--- src/rtl/instr_fetch_decode.sv ---
// Fetch-and-decode stage feeding the register file.
// Keeps the program counter, fetches one 32-bit MIPS instruction per req/ack
// handshake and registers its decoded fields. `pc` changes once per
// instruction (on DECODE entry) so downstream logic can qualify one write
// per instruction.
//
// Ports:
//   clk, reset          rising-edge clock, asynchronous active-high reset
//   stall               hold the decoded instruction (DECODE only)
//   branchTaken/Target  redirect request; target bits [1:0] forced to 0
//   imemReq/Addr        fetch request and address (Moore, FETCH state)
//   imemAck/Data        fetch completion and instruction word
//   pc                  address of the instruction currently presented
//   instrValid          decoded outputs valid (DECODE state)
//   regWrite            register write enable, gated by instrValid
//   address1/2/3        destination, rs, rt register addresses
//   immediate           extended immediate
//   opcode, funct       raw instruction fields
//   illegal             unsupported opcode
module instr_fetch_decode #(
  parameter logic [31:0] PC_RESET = 32'h0000_0000
) (
  input  logic        clk,
  input  logic        reset,
  input  logic        stall,
  input  logic        branchTaken,
  input  logic [31:0] branchTarget,
  output logic        imemReq,
  output logic [31:0] imemAddr,
  input  logic        imemAck,
  input  logic [31:0] imemData,
  output logic [31:0] pc,
  output logic        instrValid,
  output logic        regWrite,
  output logic [4:0]  address1,
  output logic [4:0]  address2,
  output logic [4:0]  address3,
  output logic [31:0] immediate,
  output logic [5:0]  opcode,
  output logic [5:0]  funct,
  output logic        illegal
);

  typedef enum logic [1:0] {StIdle, StFetch, StDecode} state_e;

  localparam logic [5:0] OpJ = 6'h02;

  state_e      state_q, state_d;
  logic [31:0] pc_q, pc_d;
  logic [31:0] addr_q, addr_d;
  logic [31:0] instr_q, instr_d;
  logic [4:0]  a1_q, a1_d, a2_q, a2_d, a3_q, a3_d;
  logic        we_q, we_d;
  logic [31:0] imm_q, imm_d;
  logic        ill_q, ill_d;
  logic        pend_q, pend_d;
  logic [31:0] pend_tgt_q, pend_tgt_d;

  // Decode of the incoming word, registered on the DECODE entry edge.
  logic [4:0]  dec_a1, dec_a2, dec_a3;
  logic        dec_we, dec_ill;
  logic [31:0] dec_imm;
  logic [5:0]  d_op;
  logic [4:0]  d_rs, d_rt, d_rd;
  logic [15:0] d_imm;

  assign d_op  = imemData[31:26];
  assign d_rs  = imemData[25:21];
  assign d_rt  = imemData[20:16];
  assign d_rd  = imemData[15:11];
  assign d_imm = imemData[15:0];

  always_comb begin
    dec_a1  = 5'd0;
    dec_a2  = 5'd0;
    dec_a3  = 5'd0;
    dec_we  = 1'b0;
    dec_imm = 32'd0;
    dec_ill = 1'b0;
    unique case (d_op)
      6'h00: begin
        dec_a1 = d_rd;
        dec_a2 = d_rs;
        dec_a3 = d_rt;
        dec_we = (imemData[5:0] != 6'h08) && (d_rd != 5'd0);
      end
      6'h08, 6'h09, 6'h0A, 6'h23: begin
        dec_a1  = d_rt;
        dec_a2  = d_rs;
        dec_we  = (d_rt != 5'd0);
        dec_imm = {{16{d_imm[15]}}, d_imm};
      end
      6'h0C, 6'h0D: begin
        dec_a1  = d_rt;
        dec_a2  = d_rs;
        dec_we  = (d_rt != 5'd0);
        dec_imm = {16'h0000, d_imm};
      end
      6'h0F: begin
        dec_a1  = d_rt;
        dec_we  = (d_rt != 5'd0);
        dec_imm = {d_imm, 16'h0000};
      end
      6'h2B, 6'h04, 6'h05: begin
        dec_a2  = d_rs;
        dec_a3  = d_rt;
        dec_imm = {{16{d_imm[15]}}, d_imm};
      end
      OpJ: ;
      default: dec_ill = 1'b1;
    endcase
  end

  // Next fetch address when leaving DECODE, in priority order.
  logic [31:0] pc_plus4, next_addr;
  logic        leave_decode;

  assign pc_plus4     = pc_q + 32'd4;
  assign leave_decode = (state_q == StDecode) && !stall;

  always_comb begin
    if (branchTaken)                 next_addr = {branchTarget[31:2], 2'b00};
    else if (pend_q)                 next_addr = pend_tgt_q;
    else if (instr_q[31:26] == OpJ)  next_addr = {pc_plus4[31:28], instr_q[25:0], 2'b00};
    else                             next_addr = pc_plus4;
  end

  always_comb begin
    state_d    = state_q;
    pc_d       = pc_q;
    addr_d     = addr_q;
    instr_d    = instr_q;
    a1_d       = a1_q;
    a2_d       = a2_q;
    a3_d       = a3_q;
    we_d       = we_q;
    imm_d      = imm_q;
    ill_d      = ill_q;
    pend_d     = pend_q;
    pend_tgt_d = pend_tgt_q;
    unique case (state_q)
      StIdle: state_d = StFetch;
      StFetch: begin
        if (imemAck) begin
          state_d = StDecode;
          pc_d    = addr_q;
          instr_d = imemData;
          a1_d    = dec_a1;
          a2_d    = dec_a2;
          a3_d    = dec_a3;
          we_d    = dec_we;
          imm_d   = dec_imm;
          ill_d   = dec_ill;
        end
      end
      StDecode: begin
        if (!stall) begin
          state_d = StFetch;
          addr_d  = next_addr;
        end
      end
      default: state_d = StIdle;
    endcase
    // A branch seen outside the consuming cycle is remembered; latest wins.
    if (leave_decode) begin
      pend_d = 1'b0;
    end else if (branchTaken) begin
      pend_d     = 1'b1;
      pend_tgt_d = {branchTarget[31:2], 2'b00};
    end
  end

  always_ff @(posedge clk or posedge reset) begin
    if (reset) begin
      state_q    <= StIdle;
      pc_q       <= PC_RESET;
      addr_q     <= PC_RESET;
      instr_q    <= 32'd0;
      a1_q       <= 5'd0;
      a2_q       <= 5'd0;
      a3_q       <= 5'd0;
      we_q       <= 1'b0;
      imm_q      <= 32'd0;
      ill_q      <= 1'b0;
      pend_q     <= 1'b0;
      pend_tgt_q <= 32'd0;
    end else begin
      state_q    <= state_d;
      pc_q       <= pc_d;
      addr_q     <= addr_d;
      instr_q    <= instr_d;
      a1_q       <= a1_d;
      a2_q       <= a2_d;
      a3_q       <= a3_d;
      we_q       <= we_d;
      imm_q      <= imm_d;
      ill_q      <= ill_d;
      pend_q     <= pend_d;
      pend_tgt_q <= pend_tgt_d;
    end
  end

  assign imemReq    = (state_q == StFetch);
  assign imemAddr   = addr_q;
  assign pc         = pc_q;
  assign instrValid = (state_q == StDecode);
  assign regWrite   = we_q & instrValid;
  assign address1   = a1_q;
  assign address2   = a2_q;
  assign address3   = a3_q;
  assign immediate  = imm_q;
  assign opcode     = instr_q[31:26];
  assign funct      = instr_q[5:0];
  assign illegal    = ill_q;

endmodule

--- config.mk ---
export PLATFORM = ihp-sg13g2
export DESIGN_NAME = instr_fetch_decode
export DESIGN_NICKNAME = d
export VERILOG_FILES = /design/src/rtl/instr_fetch_decode.sv
export SDC_FILE = /design/constraint.sdc
export NUM_CORES = 1
export LEC_CHECK = 0
export BUFFER_PORTS_ARGS = -buffer_cell sg13g2_buf_2
export CAP_MARGIN = 5
export CORE_MARGIN = 22
export CORE_UTILIZATION = 30
export DETAILED_ROUTE_END_ITERATION = 8
export PLACE_DENSITY_LB_ADDON = 0.05
export SYNTH_ARGS = -nofsm -noshare
export SYNTH_HDL_FRONTEND = slang
export SYNTH_SLANG_ARGS = --single-unit
--- constraint.sdc ---
create_clock -name clk -period 6.4 [get_ports clk]
set_input_delay 1.28 -clock clk [delete_from_list [all_inputs] [get_ports clk]]
set_output_delay 1.28 -clock clk [all_outputs]
set_load 0.005 [all_outputs]
; ---- Word level (Yosys, flattened, before mapping)
; Index checks and enable logic that the tools add are counted.
[totals]
ff_bits = 178
latchBits = 0
ramBits = 0
romBits = 0
in_bits = 69
output_inout_bits = 127
elab_cells = 65
memories = 0
[classes]
add_sub_neg = 1
multipliers = 0
div_mod_pow = 0
n_lt_le_gt_ge = 0
n_eq_ne = 17
shift = 0
n_mux = 14
n_bitwise = 3
reduce_logical = 18
[ops]
columns = operator, n
row1 = case mux 32 bit (3 select lines), 1
row2 = two-way mux 32 bit, 2
row3 = "== test 6 x 4 -> 1 bit, second input constant", 6
row4 = "adder 32 x 3 -> 32 bit, second input constant", 1
row5 = two-way mux 28 bit, 1
row6 = OR reduction 7 bit, 2
row7 = "== test 6 x 2 -> 1 bit, second input constant", 2
row8 = "== test 6 x 3 -> 1 bit, second input constant", 2
row9 = "== test 6 bit, second input constant", 2
row10 = OR reduction 12 bit, 1
row11 = two-way mux 5 bit, 2
row12 = case mux 5 bit (2 select lines), 1
row13 = nonzero test 5 bit, 2
row14 = OR reduction 10 bit, 1
row15 = AND reduction 2 bit, 4
row16 = zero test 6 bit, 1
row17 = "inequality test 6 x 4 -> 1 bit, second input constant", 1
row18 = case mux 2 bit (3 select lines), 1
row19 = two-way mux 2 bit, 2
row20 = OR reduction 4 bit, 1
row21 = two-way mux 1 bit, 3
row22 = "== test 2 x 1 -> 1 bit, second input constant", 1
row23 = "== test 2 bit, second input constant", 1
row24 = logical AND 1 bit, 2
row25 = 9 further kinds, 10

; ---- Longest topological paths before layout
; Gate-level depths: netlist of the first run.
[logic_depth]
ltp_word = 4
depth_mapped = 9
depth_no_buf = 6

; ---- Worst setup path before layout of the first run
; Ideal clock, no wire load.
[synth_path]
path_type = input -> register
startpoint = input imemData[31]
endpoint = register imm_q[20] (netlist: immediate[20])
setup_ns = 0.118
t_arrival_ns = 2.089
required_time_ns = 6.282
setup_slack_ns = 4.193
stages = 8
n_path_buf = 3
cell_sequence = buf_2 -> nor2b_1 -> nand3_1 -> o21ai_1 -> and4_1 -> buf_2 -> buf_2 -> nand2b_1
[synth_between]
elab_chain_len = 3
elab_cells_between_ends = 13
[synth_rtl]
columns = item, line
row1 = start: declaration, 31  ; input logic [31:0] imemData,
row2 = "== test 6 bit, or another cell as far along", 80  ; unique case (d_op)
row3 = OR reduction 7 bit (no line) or OR reduction 2 bit (tied branches), --
row4 = case mux 32 bit (3 select lines) *, 80
row5 = end signal: assignment, 196  ; imm_q <= imm_d;
row6 = end: declaration, 54  ; logic [31:0] imm_q, imm_d;
; Every way passes the cells marked *; elsewhere a longest branch is shown, timed or not.
; A chain may end at the register's enable or synchronous reset.

; ---- Final worst setup path of the first run
[layout_path]
startpoint = input imemAck
endpoint = register pc_q[14] (netlist: pc[14])
[layout_between]
elab_chain_len = 1
[layout_rtl]
columns = item, line
row1 = start: declaration, 30  ; input logic imemAck,
row2 = AND reduction 2 bit (no line), --
row3 = end signal: assignment, 189  ; pc_q <= pc_d;
row4 = end: declaration, 49  ; logic [31:0] pc_q, pc_d;
; Every way passes these cells.

==> impl_metrics.toml, run 1 <==
[timing]
finalSetupViolCount = 0
layout_setup_ws_ns = 3.68
fanout_violations = 1
rsz0062_at_grt = "false"
slew_viol_final = 0
min_period_over_period_pct = 42.6
max_clock_freq_mhz = 367
worst_pin_slew_ns = 0.638
hold_viol_final = 0
tns_ns = 0
fin_skew_ns = 0.00595
min_period_ns = 2.72
relSlewSlack_pct = 74.6

[synth]
syn_nets = 965
synth-seq-cells = 178
area_share_of_and_or_nand_nor_cells_after_synthesis_pct = 13.9
syn_area_sq_um = 15900
synthesis.instances = 896
synthMuxAreaShare_pct = 6.77
post-synth-top-area-fraction_pct = 55.0
ys_warn_count = 1
ys_types = 33
netlist.top_cell.by_area = "dfrbpq_1"
synth_area_leaders = "dfrbpq_1 55%, mux2_1 6.5%, o21ai_1 6.2%"
synthXorXnorAreaFrac_pct = 1.92
synth_compound_area_share_pct = 14.9
synth_comb_area_leader = "compound AO/OA/AOI/OAI gates"
yosysSeqAreaShare_pct = 55.0
postSynthAreaPerCell_sq_um = 17.7

[cts]
tritoncts.num_buffers = 49
cts_hold_repair.buffers = 0
cts_root_buf = "buf_8"
clkTransAtPathRegs_ns = 0.03
cts.repair.resized = 0
htree_num_levels = 5
insertion_delay_of_the_later_clocked_pin_in_the_worst_skew_pair_ns = 0.37
cts.sink_count = 178
postCtsSetupRepairBufs = 0
tritoncts = "done"
cts_max_path_buffers = 3

[final_layout]
n_antenna_cell = 0
layout.cells.most_common_list = "193 x buf_2, 178 x dfrbpq_1, 109 x o21ai_1"
layout.cells.most_common = "buf_2"
syn_to_final_growth_pct = 20.4
finalNetCount = 1225
layout-drive-gt1-share_pct = 21.5

[detailed_routing]
detail_route.vias_per_cell = 6.12
metal3_length_microns = 20700
wl_microns = 42500
routed_wire_length_per_instance_microns = 36.4
vias = 7145
final_antenna_net_count = 0
detailedRoute.firstIterationViolations = 313
route.detailed.drc = 0
wl_metal4_microns = 202
drtPass1Iterations = 4
wl_metal2_microns = 21600

[power_and_ir_drop]
irDropWorstVdd_v = 0.00179
power.static_leakage_uw = 2.16
cell_area_power_density_nw_per_um2 = 221
fin_total_pwr_uw = 4220

[outcome]
status = "finished with violations"
failing_checks = "fanout limit"

[placed_design]
port-buffer-count = 193
worst_setup_slack_post_dpl_ns = 3.23
place_congestion = 0.541
hpwlAfterDp_microns = 33600

[global_route]
antenna_violations_before_repair = 0
maximum_number_of_pins_on_one_net_before_global_route_repair = 17
globalRouteTotalUtil_pct = 7.41
first_pass_grt_wire_length_microns = 62700
via_count_of_the_first_global_routing_pass = 7930
overflow = 0

[die]
cell_rows = 60
die-height_microns = 274
die-width_microns = 274
nWellTaps = 0
floorplan.die_area_sq_um = 75000
floorplan.initialDensity_pct = 30.5
num_io_pins = 196
core_sq_um = 52000

[worst_setup_path]
setup.worst_path.start_class = "primary input"
criticalPathCategory = "in -> reg"
cp_max_fo = 8
worst_ep_arrival_time_ns = 2.98
critPathCaptureType = "register"
worst_endpoint_required_time_ns = 6.65

[min_path]
hold_class = "reg -> reg"

[run]
timing.max_cap.violations = 0
-- state kept, by name, indices dropped and copies added (netlist names) --
signal / count
pend_tgt_q: 30
address1: 5
imemAddr: 32
illegal: 1
address2: 5
instr_q: 32
we_q: 1
state_q: 2
immediate: 32
address3: 5
pc: 32
pend_q: 1
-- per-stage QoR --
| step | hold WS [ns] | std cells | area [sq um] | util [%] |
|---|---|---|---|---|
| finish | 0.283 | 1168 | 19100 | 36.7 |
| floorplan | 0.251 | 896 | 15900 | - |
| detailed placement | 0.270 | 1105 | 17500 | 33.7 |
| global placement | 0.264 | 1105 | 17500 | 33.7 |
| CTS | 0.279 | 1168 | 19100 | 36.7 |
| global route | 0.290 | 1168 | 19100 | 36.7 |
-- power by group --
group	total, uW	internal (uW)	switching (uW)
sequential	2240	2030	215
clock	1130	748	379
combinational	850	419	431
total	4220	3200	1030
-- synthesized netlist by cell type --
library cell  count
and4_1            4
nand2_2           1
a221oi_1          3
nor2_1           21
nor2b_1           8
xor2_1            8
buf_2            19
buf_1            50
nor4_1           14
a21oi_1          59
nand4_1          12
buf_4             6
mux2_1           57
buf_8             8
inv_2             1
nand2_1          70
a21o_1           22
nor3_1            8
o21ai_1         109
nand3_1          41
nand3b_1          4
nand2b_1         30
xnor2_1          13
nor3_2            1
nor4_2            3
and3_1            3
a22oi_1          48
mux2_2            2
and2_1           22
dfrbpq_1        178
or2_1             3
inv_1            67
or2_2             1
-- cells by family (layout without fill, tap and decap cells) --
logic type / count (synthesis) / after routing
AO/OA/AOI/OAI: 241 / 241
XOR/XNOR: 21 / 21
flip-flops: 178 / 178
multiplexers: 59 / 59
AND/OR/NAND/NOR: 246 / 246
buffers and inverters: 151 / 423
-- layer usage --
metal	track usage, %	part of all wire [%]	vias to the layer above
Metal4	0	0.48	0
Metal5	0	0	-
Metal2	17.0	51	3338
Metal1	-	-	3764
Metal3	13.0	49	43
-- worst paths after layout --
check,from,endpoint,slack [ns],cells past startpoint
max,imemAck,pc[14]$_DFFE_PP0P_,3.68,9
min,pend_tgt_q[13]$_DFFE_PP0P_,pend_tgt_q[13]$_DFFE_PP0P_,0.28,2
max reg2reg,state_q[0]$_DFFE_PP0P_,pc[14]$_DFFE_PP0P_,4.23,9
min reg2reg,pend_tgt_q[13]$_DFFE_PP0P_,pend_tgt_q[13]$_DFFE_PP0P_,0.28,2
max in group asynchronous,reset,imemAddr[21]$_DFFE_PP0P_,3.80,7
min in group asynchronous,reset,instr_q[18]$_DFFE_PP0P_,1.30,2
-- final cells by class --
type / count / area [sq um]
Inverter: 68 / 372
Fill cell: 3369 / 32900
Timing Repair Buffer: 292 / 2470
Clock inverter: 14 / 76.2
Clock buffer: 49 / 1500
Sequential cell: 178 / 8720
Multi-Input combinational cell: 567 / 5960
-- critical path, cell delays in order --
cell    delay [ns]
buf_2         0.07
and2_1        0.18
buf_1         0.20
buf_1         0.21
buf_1         0.21
buf_1         0.19
buf_1         0.21
buf_1         0.22
mux2_2        0.22
(Power assumes the default switching activity.)
==> run 2: changes to the inputs <==
ABC_AREA = 1   (was default)
clock period = 2.7 ns   (was 6.4 ns; I/O delays follow)
==> impl_metrics.toml, run 2 <==
[timing]
max_clock_freq_mhz = 423
rsz0062_at_grt = "false"
min_period_over_period_pct = 87.5
finalSetupViolCount = 0
hold_viol_final = 0
fin_skew_ns = 0.00557
slew_viol_final = 0
min_period_ns = 2.36
layout_setup_ws_ns = 0.337
worst_pin_slew_ns = 0.392
relSlewSlack_pct = 84.4
tns_ns = 0
fanout_violations = 1
holdWs_ns = 0.289

[synth]
synth_area_leaders = "dfrbpq_1 59%, o21ai_1 6.4%, nand2_1 5.6%"
ys_warn_count = 1
library_cell_with_the_highest_instance_count_after_synthesis = "dfrbpq_1"
syn_nets = 899
netlist_top_cells_count = "178 x dfrbpq_1, 114 x nand2_1, 105 x inv_1"
ys_types = 26
netlist.top_cell.by_area = "dfrbpq_1"
synth-main-ff-cell = "dfrbpq_1"
post-synth-top-area-fraction_pct = 59.3
syn_area_sq_um = 14700
postSynthAreaPerCell_sq_um = 17.7
synthesis.instances = 830
yosysSeqAreaShare_pct = 59.3
synth-seq-cells = 178

[final_layout]
layout.cells.most_common_list = "200 x buf_2, 178 x dfrbpq_1, 118 x inv_1"
n_antenna_cell = 0
multi_input_comb_area_sq_um = 4970
final.fill_count = 3131
layout.cells.most_common = "buf_2"
seqCellArea_sq_um = 8720
syn_to_final_growth_pct = 25.3
layout-drive-gt1-share_pct = 22.8
finalNetCount = 1194

[die]
floorplan.die_area_sq_um = 70500
cell_rows = 58
nWellTaps = 0
num_io_pins = 196
floorplan.initialDensity_pct = 30.3
core_sq_um = 48500
die-height_microns = 265
die-width_microns = 265

[cts]
insertion_delay_of_the_later_clocked_pin_in_the_worst_skew_pair_ns = 0.37
htree_num_levels = 5
cts.repair.resized = 0
tritoncts = "done"
cts.sink_count = 178
cts_max_path_buffers = 3
clkTransAtPathRegs_ns = 0.03
tritoncts.num_buffers = 49
cts_root_buf = "buf_8"

[global_route]
groute.layer.metal4.usage_pct = 0
maximum_number_of_pins_on_one_net_before_global_route_repair = 17
first_pass_grt_wire_length_microns = 57100
overflow = 0
grt.metal3_usage_pct = 13.6
antenna_violations_before_repair = 0
globalRouteTotalUtil_pct = 7.34
groute.layer.metal2.usage_pct = 15.9
grt-busiest-layer = "Metal2"
via_count_of_the_first_global_routing_pass = 7589

[worst_setup_path]
critPathCaptureType = "register"
cp_slowest_cell = "dfrbpq_1"
crit_family = "simple AND/OR/NAND/NOR gates"
crit_path_frequent_cell = "nor3_2"
criticalPathCategory = "reg -> reg"
worst_ep_arrival_time_ns = 2.62
critPathBufInv = 3
worst_endpoint_required_time_ns = 2.96
cp_max_fo = 5
cpPeakStageDelay_ns = 0.20
setup.worst_path.start_class = "register"
critical_path.cell_chain = "nand3_1, nor3_2, nand4_1, buf_4, nor3_2, nand4_1, nor3_2, nand4_1, nor3_2, nand4_1, buf_2, nor3_2, buf_1, a21oi_1, o21ai_1, nand2_1, nand2_1"

[outcome]
status = "finished with violations"
failing_checks = "fanout limit"

[power_and_ir_drop]
irDropWorstVdd_v = 0.00684
power.net_switching_uw = 2440
power.internal_uw = 7500
share_seq_of_total_power_pct = 52.6
cell_area_power_density_nw_per_um2 = 539
power.static_leakage_uw = 1.98
logic_gate_share_of_total_power_pct = 20.5
pwr-share-clk_pct = 26.9
power.switching_fraction_pct = 24.5

[detailed_routing]
route.detailed.drc = 0
routed_wire_length_per_instance_microns = 34.6
detailedRoute.firstIterationViolations = 240
drtPass1Iterations = 4
wl_microns = 39300
vias = 6799
detail_route.vias_per_cell = 5.98
final_antenna_net_count = 0

[placed_design]
worst_setup_slack_post_dpl_ns = 0.153
port-buffer-count = 193
hpwlAfterDp_microns = 31600
place_congestion = 0.563

[min_path]
hold_class = "reg -> reg"

[run]
timing.max_cap.violations = 0
run 2: cell families (layout without fill, tap and decap cells):
kind of cell | after synthesis | count (layout) | synth area share (%)
flip-flops | 178 | 178 | 59.3
buffers and inverters | 166 | 473 | 6.94
AO/OA/AOI/OAI | 256 | 256 | 18.4
AND/OR/NAND/NOR | 184 | 184 | 10.1
XOR/XNOR | 15 | 15 | 1.48
multiplexers | 31 | 31 | 3.82
run 2: path summary, 6_finish.rpt:
check / endpoint / depth (start not counted) / from / slack [ns]
setup / recovery: imemAddr[28]$_DFFE_PP0P_ / 17 / pc[4]$_DFFE_PP0P_ / 0.34
hold / removal: immediate[5]$_DFFE_PP0P_ / 2 / immediate[5]$_DFFE_PP0P_ / 0.29
setup reg to reg: imemAddr[28]$_DFFE_PP0P_ / 17 / pc[4]$_DFFE_PP0P_ / 0.34
hold reg to reg: immediate[5]$_DFFE_PP0P_ / 2 / immediate[5]$_DFFE_PP0P_ / 0.29
max in group asynchronous: pend_tgt_q[7]$_DFFE_PP0P_ / 5 / reset / 1.49
min in group asynchronous: address2[3]$_DFFE_PP0P_ / 3 / reset / 0.64
run 2: power groups by stage:
stage	combinational, uW	clock, uW	sequential, uW
4_1_cts	2100	2710	5260
6_report	2040	2670	5230
3_5_place_dp	2090	0	5280
2_1_floorplan	1090	0	5160
5_1_grt	2320	2830	5330
3_3_place_gp	2090	0	5280
run 2: stage by stage:
| step | cell area (sq um) | utilization, % | instances | total power [uW] |
|---|---|---|---|---|
| 2_1_floorplan | 14700 | - | 830 | 6250 |
| 3_5_place_dp | 16800 | 34.7 | 1070 | 7370 |
| 6_report | 18400 | 38.0 | 1137 | 9940 |
| 3_3_place_gp | 16800 | 34.7 | 1070 | 7370 |
| 5_1_grt | 18400 | 38.0 | 1137 | 10500 |
| 4_1_cts | 18400 | 37.9 | 1133 | 10100 |
run 2: metal layers:
metal	up-vias	wire length (microns)
Metal4	0	252
Metal3	27	20400
Metal1	3580	-
Metal2	3192	18700
Metal5	-	0
run 2: repair_timing:
item | CTS | global route
setup buffers | 0 | 4
setup endpoints to repair | 0 | 6
hold buffers | 0 | 0
endpoints found under the hold margin | 0 | 0
run 2: cell type report:
class | count | area share, %
flip-flops and latches | 178 | 47.3
multi-input cells | 486 | 27.0
repair buffers | 305 | 14.1
clock buffers | 49 | 8.16
inverters | 105 | 3.11
clock inverters | 14 | 0.413
run 2: worst register-to-register path, stage by stage, from the launching register on:
cell and delay [ns]:
dfrbpq_1 0.20, nand3_1 0.14, nor3_2 0.10, nand4_1 0.11
buf_4 0.11, nor3_2 0.08, nand4_1 0.19, nor3_2 0.14
nand4_1 0.19, nor3_2 0.16, nand4_1 0.13, buf_2 0.11
nor3_2 0.15, buf_1 0.15, a21oi_1 0.08, o21ai_1 0.09
nand2_1 0.06, nand2_1 0.03
==> run 3: changes to the inputs <==
clock period = 2.54 ns   (was 2.7 ns; I/O delays follow)
==> impl_metrics.toml, run 3 (synthesized netlist as in run 2, its figures left out) <==
[outcome]
status = "finished with violations"
failing_checks = "fanout limit"

[timing]
tns_ns = 0
min_period_ns = 2.26
rsz0062_at_grt = "false"
slew_viol_final = 0
hold_viol_final = 0
worst_pin_slew_ns = 0.380
layout_setup_ws_ns = 0.281
max_clock_freq_mhz = 443
finalSetupViolCount = 0
relSlewSlack_pct = 84.8
holdWs_ns = 0.288
min_period_over_period_pct = 88.9
fin_skew_ns = 0.00888
fanout_violations = 1

[cts]
htree_num_levels = 5
cts_root_buf = "buf_8"
postCtsSetupRepairBufs = 0
insertion_delay_of_the_later_clocked_pin_in_the_worst_skew_pair_ns = 0.37
cts_max_path_buffers = 3
tritoncts = "done"
tritoncts.num_buffers = 49
cts_hold_repair.buffers = 0
cts.sink_count = 178
cts.repair.resized = 0
clkTransAtPathRegs_ns = 0.03

[final_layout]
finalNetCount = 1200
multi_input_comb_area_sq_um = 4970
layout.cells.most_common = "buf_2"
syn_to_final_growth_pct = 25.6
post-route-cell-area_sq_um = 18500
seqCellArea_sq_um = 8720
layout.cells.most_common_list = "199 x buf_2, 178 x dfrbpq_1, 118 x inv_1"
n_antenna_cell = 0
layout-drive-gt1-share_pct = 22.6
final.fill_count = 3132

[power_and_ir_drop]
power.internal_uw = 7980
logic_gate_share_of_total_power_pct = 20.7
power.static_leakage_uw = 1.97
irDropWorstVdd_v = 0.0303
share_seq_of_total_power_pct = 52.6
power.net_switching_uw = 2580
pwr-share-clk_pct = 26.7
cell_area_power_density_nw_per_um2 = 571
power.switching_fraction_pct = 24.4

[worst_setup_path]
worst_endpoint_required_time_ns = 2.80
worst_r2r_endpoint = "imemAddr[28]$_DFFE_PP0P_"
critical_path.cell_chain = "nand3_1, nor3_2, nand4_1, buf_4, nor3_2, nand4_1, nor3_2, nand4_1, nor3_2, nand4_1, nor3_2, buf_1, a21oi_1, o21ai_1, nand2_1, nand2_1"
crit_path_start = "pc[4]$_DFFE_PP0P_"
reg2reg_slack_ns = 0.28
crit_family = "simple AND/OR/NAND/NOR gates"
criticalPathCategory = "reg -> reg"
crit_path_frequent_cell = "nor3_2"
worst_ep_arrival_time_ns = 2.52
critPathCapture = "imemAddr[28]$_DFFE_PP0P_"
critPathBufInv = 2
cpPeakStageDelay_ns = 0.21
cp_max_fo = 5
r2r-start = "pc[4]$_DFFE_PP0P_"
cp_slowest_cell = "dfrbpq_1"
critical_path_depth = 16
setup.worst_path.start_class = "register"
critPathCaptureType = "register"
worst-r2r-cell-count = 16

[die]
floorplan.die_area_sq_um = 70500
cell_rows = 58
die-width_microns = 265
floorplan.initialDensity_pct = 30.3
core_sq_um = 48500
num_io_pins = 196
nWellTaps = 0
die-height_microns = 265

[global_route]
globalRouteTotalUtil_pct = 7.38
first_pass_grt_wire_length_microns = 57500
maximum_number_of_pins_on_one_net_before_global_route_repair = 17
via_count_of_the_first_global_routing_pass = 7637
overflow = 0
antenna_violations_before_repair = 0

[detailed_routing]
detail_route.vias_per_cell = 6.00
route.detailed.drc = 0
final_antenna_net_count = 0
vias = 6855
detailedRoute.firstIterationViolations = 218
routed_wire_length_per_instance_microns = 34.5
drtPass1Iterations = 4
wl_microns = 39400

[placed_design]
worst_setup_slack_post_dpl_ns = 0.133
port-buffer-count = 193
post_dp_cell_area_sq_um = 16900
place_congestion = 0.562
hpwlAfterDp_microns = 31600

[run]
timing.max_cap.violations = 0

[min_path]
worst_hold_path.num_cells = 2
hold_class = "reg -> reg"
==> run 3: layer usage <==
layer / vias up / wire length [microns] / track usage, %
Metal5: - / 0 / 0
Metal4: 0 / 339 / 0
Metal2: 3210 / 18600 / 15.9
Metal3: 52 / 20400 / 13.7
Metal1: 3593 / - / -
==> run 3: layout make-up <==
type	count	share of cell area, %
inverters	105	3.10
clock buffers	49	8.14
multi-input cells	486	26.9
repair buffers	311	14.3
flip-flops and latches	178	47.2
clock inverters	14	0.412
==> run 3: worst min path at each step <==
| stage | from | end | slack [ns] |
|---|---|---|---|
| 6_report | immediate[10]$_DFFE_PP0P_ | immediate[10]$_DFFE_PP0P_ | 0.29 |
| 5_1_grt | branchTarget[23] | pend_tgt_q[23]$_DFFE_PP0P_ | 0.29 |
| 4_1_cts | immediate[1]$_DFFE_PP0P_ | immediate[1]$_DFFE_PP0P_ | 0.29 |
| 3_5_place_dp | immediate[1]$_DFFE_PP0P_ | immediate[1]$_DFFE_PP0P_ | 0.28 |
| 3_3_place_gp | immediate[10]$_DFFE_PP0P_ | immediate[10]$_DFFE_PP0P_ | 0.28 |
| 2_1_floorplan | pend_tgt_q[6]$_DFFE_PP0P_ | pend_tgt_q[6]$_DFFE_PP0P_ | 0.27 |
==> run 3: worst reg2reg max path, stage delays in order, from the launching register on <==
cell and delay, ns:
dfrbpq_1 0.21, nand3_1 0.13, nor3_2 0.10, nand4_1 0.11
buf_4 0.11, nor3_2 0.09, nand4_1 0.19, nor3_2 0.13
nand4_1 0.17, nor3_2 0.12, nand4_1 0.19, nor3_2 0.18
buf_1 0.15, a21oi_1 0.08, o21ai_1 0.09, nand2_1 0.06
nand2_1 0.04
==> run 3: power groups by stage <==
| stage | Sequential [uW] | Clock, uW | Combinational (uW) |
|---|---|---|---|
| after floorplan | 5480 | 0 | 1160 |
| after CTS | 5570 | 2870 | 2250 |
| after global routing | 5650 | 2980 | 2480 |
| final | 5550 | 2810 | 2190 |
| after detailed placement | 5600 | 0 | 2240 |
| after global placement | 5610 | 0 | 2230 |
==> run 3: per-stage QoR <==
step                      power, uW  utilization [%]  instances
after global placement         7840             34.8       1078
final                         10600             38.1       1143
after detailed placement       7840             34.8       1078
after global routing          11100             38.1       1143
after CTS                     10700             38.1       1141
after floorplan                6640                -        830
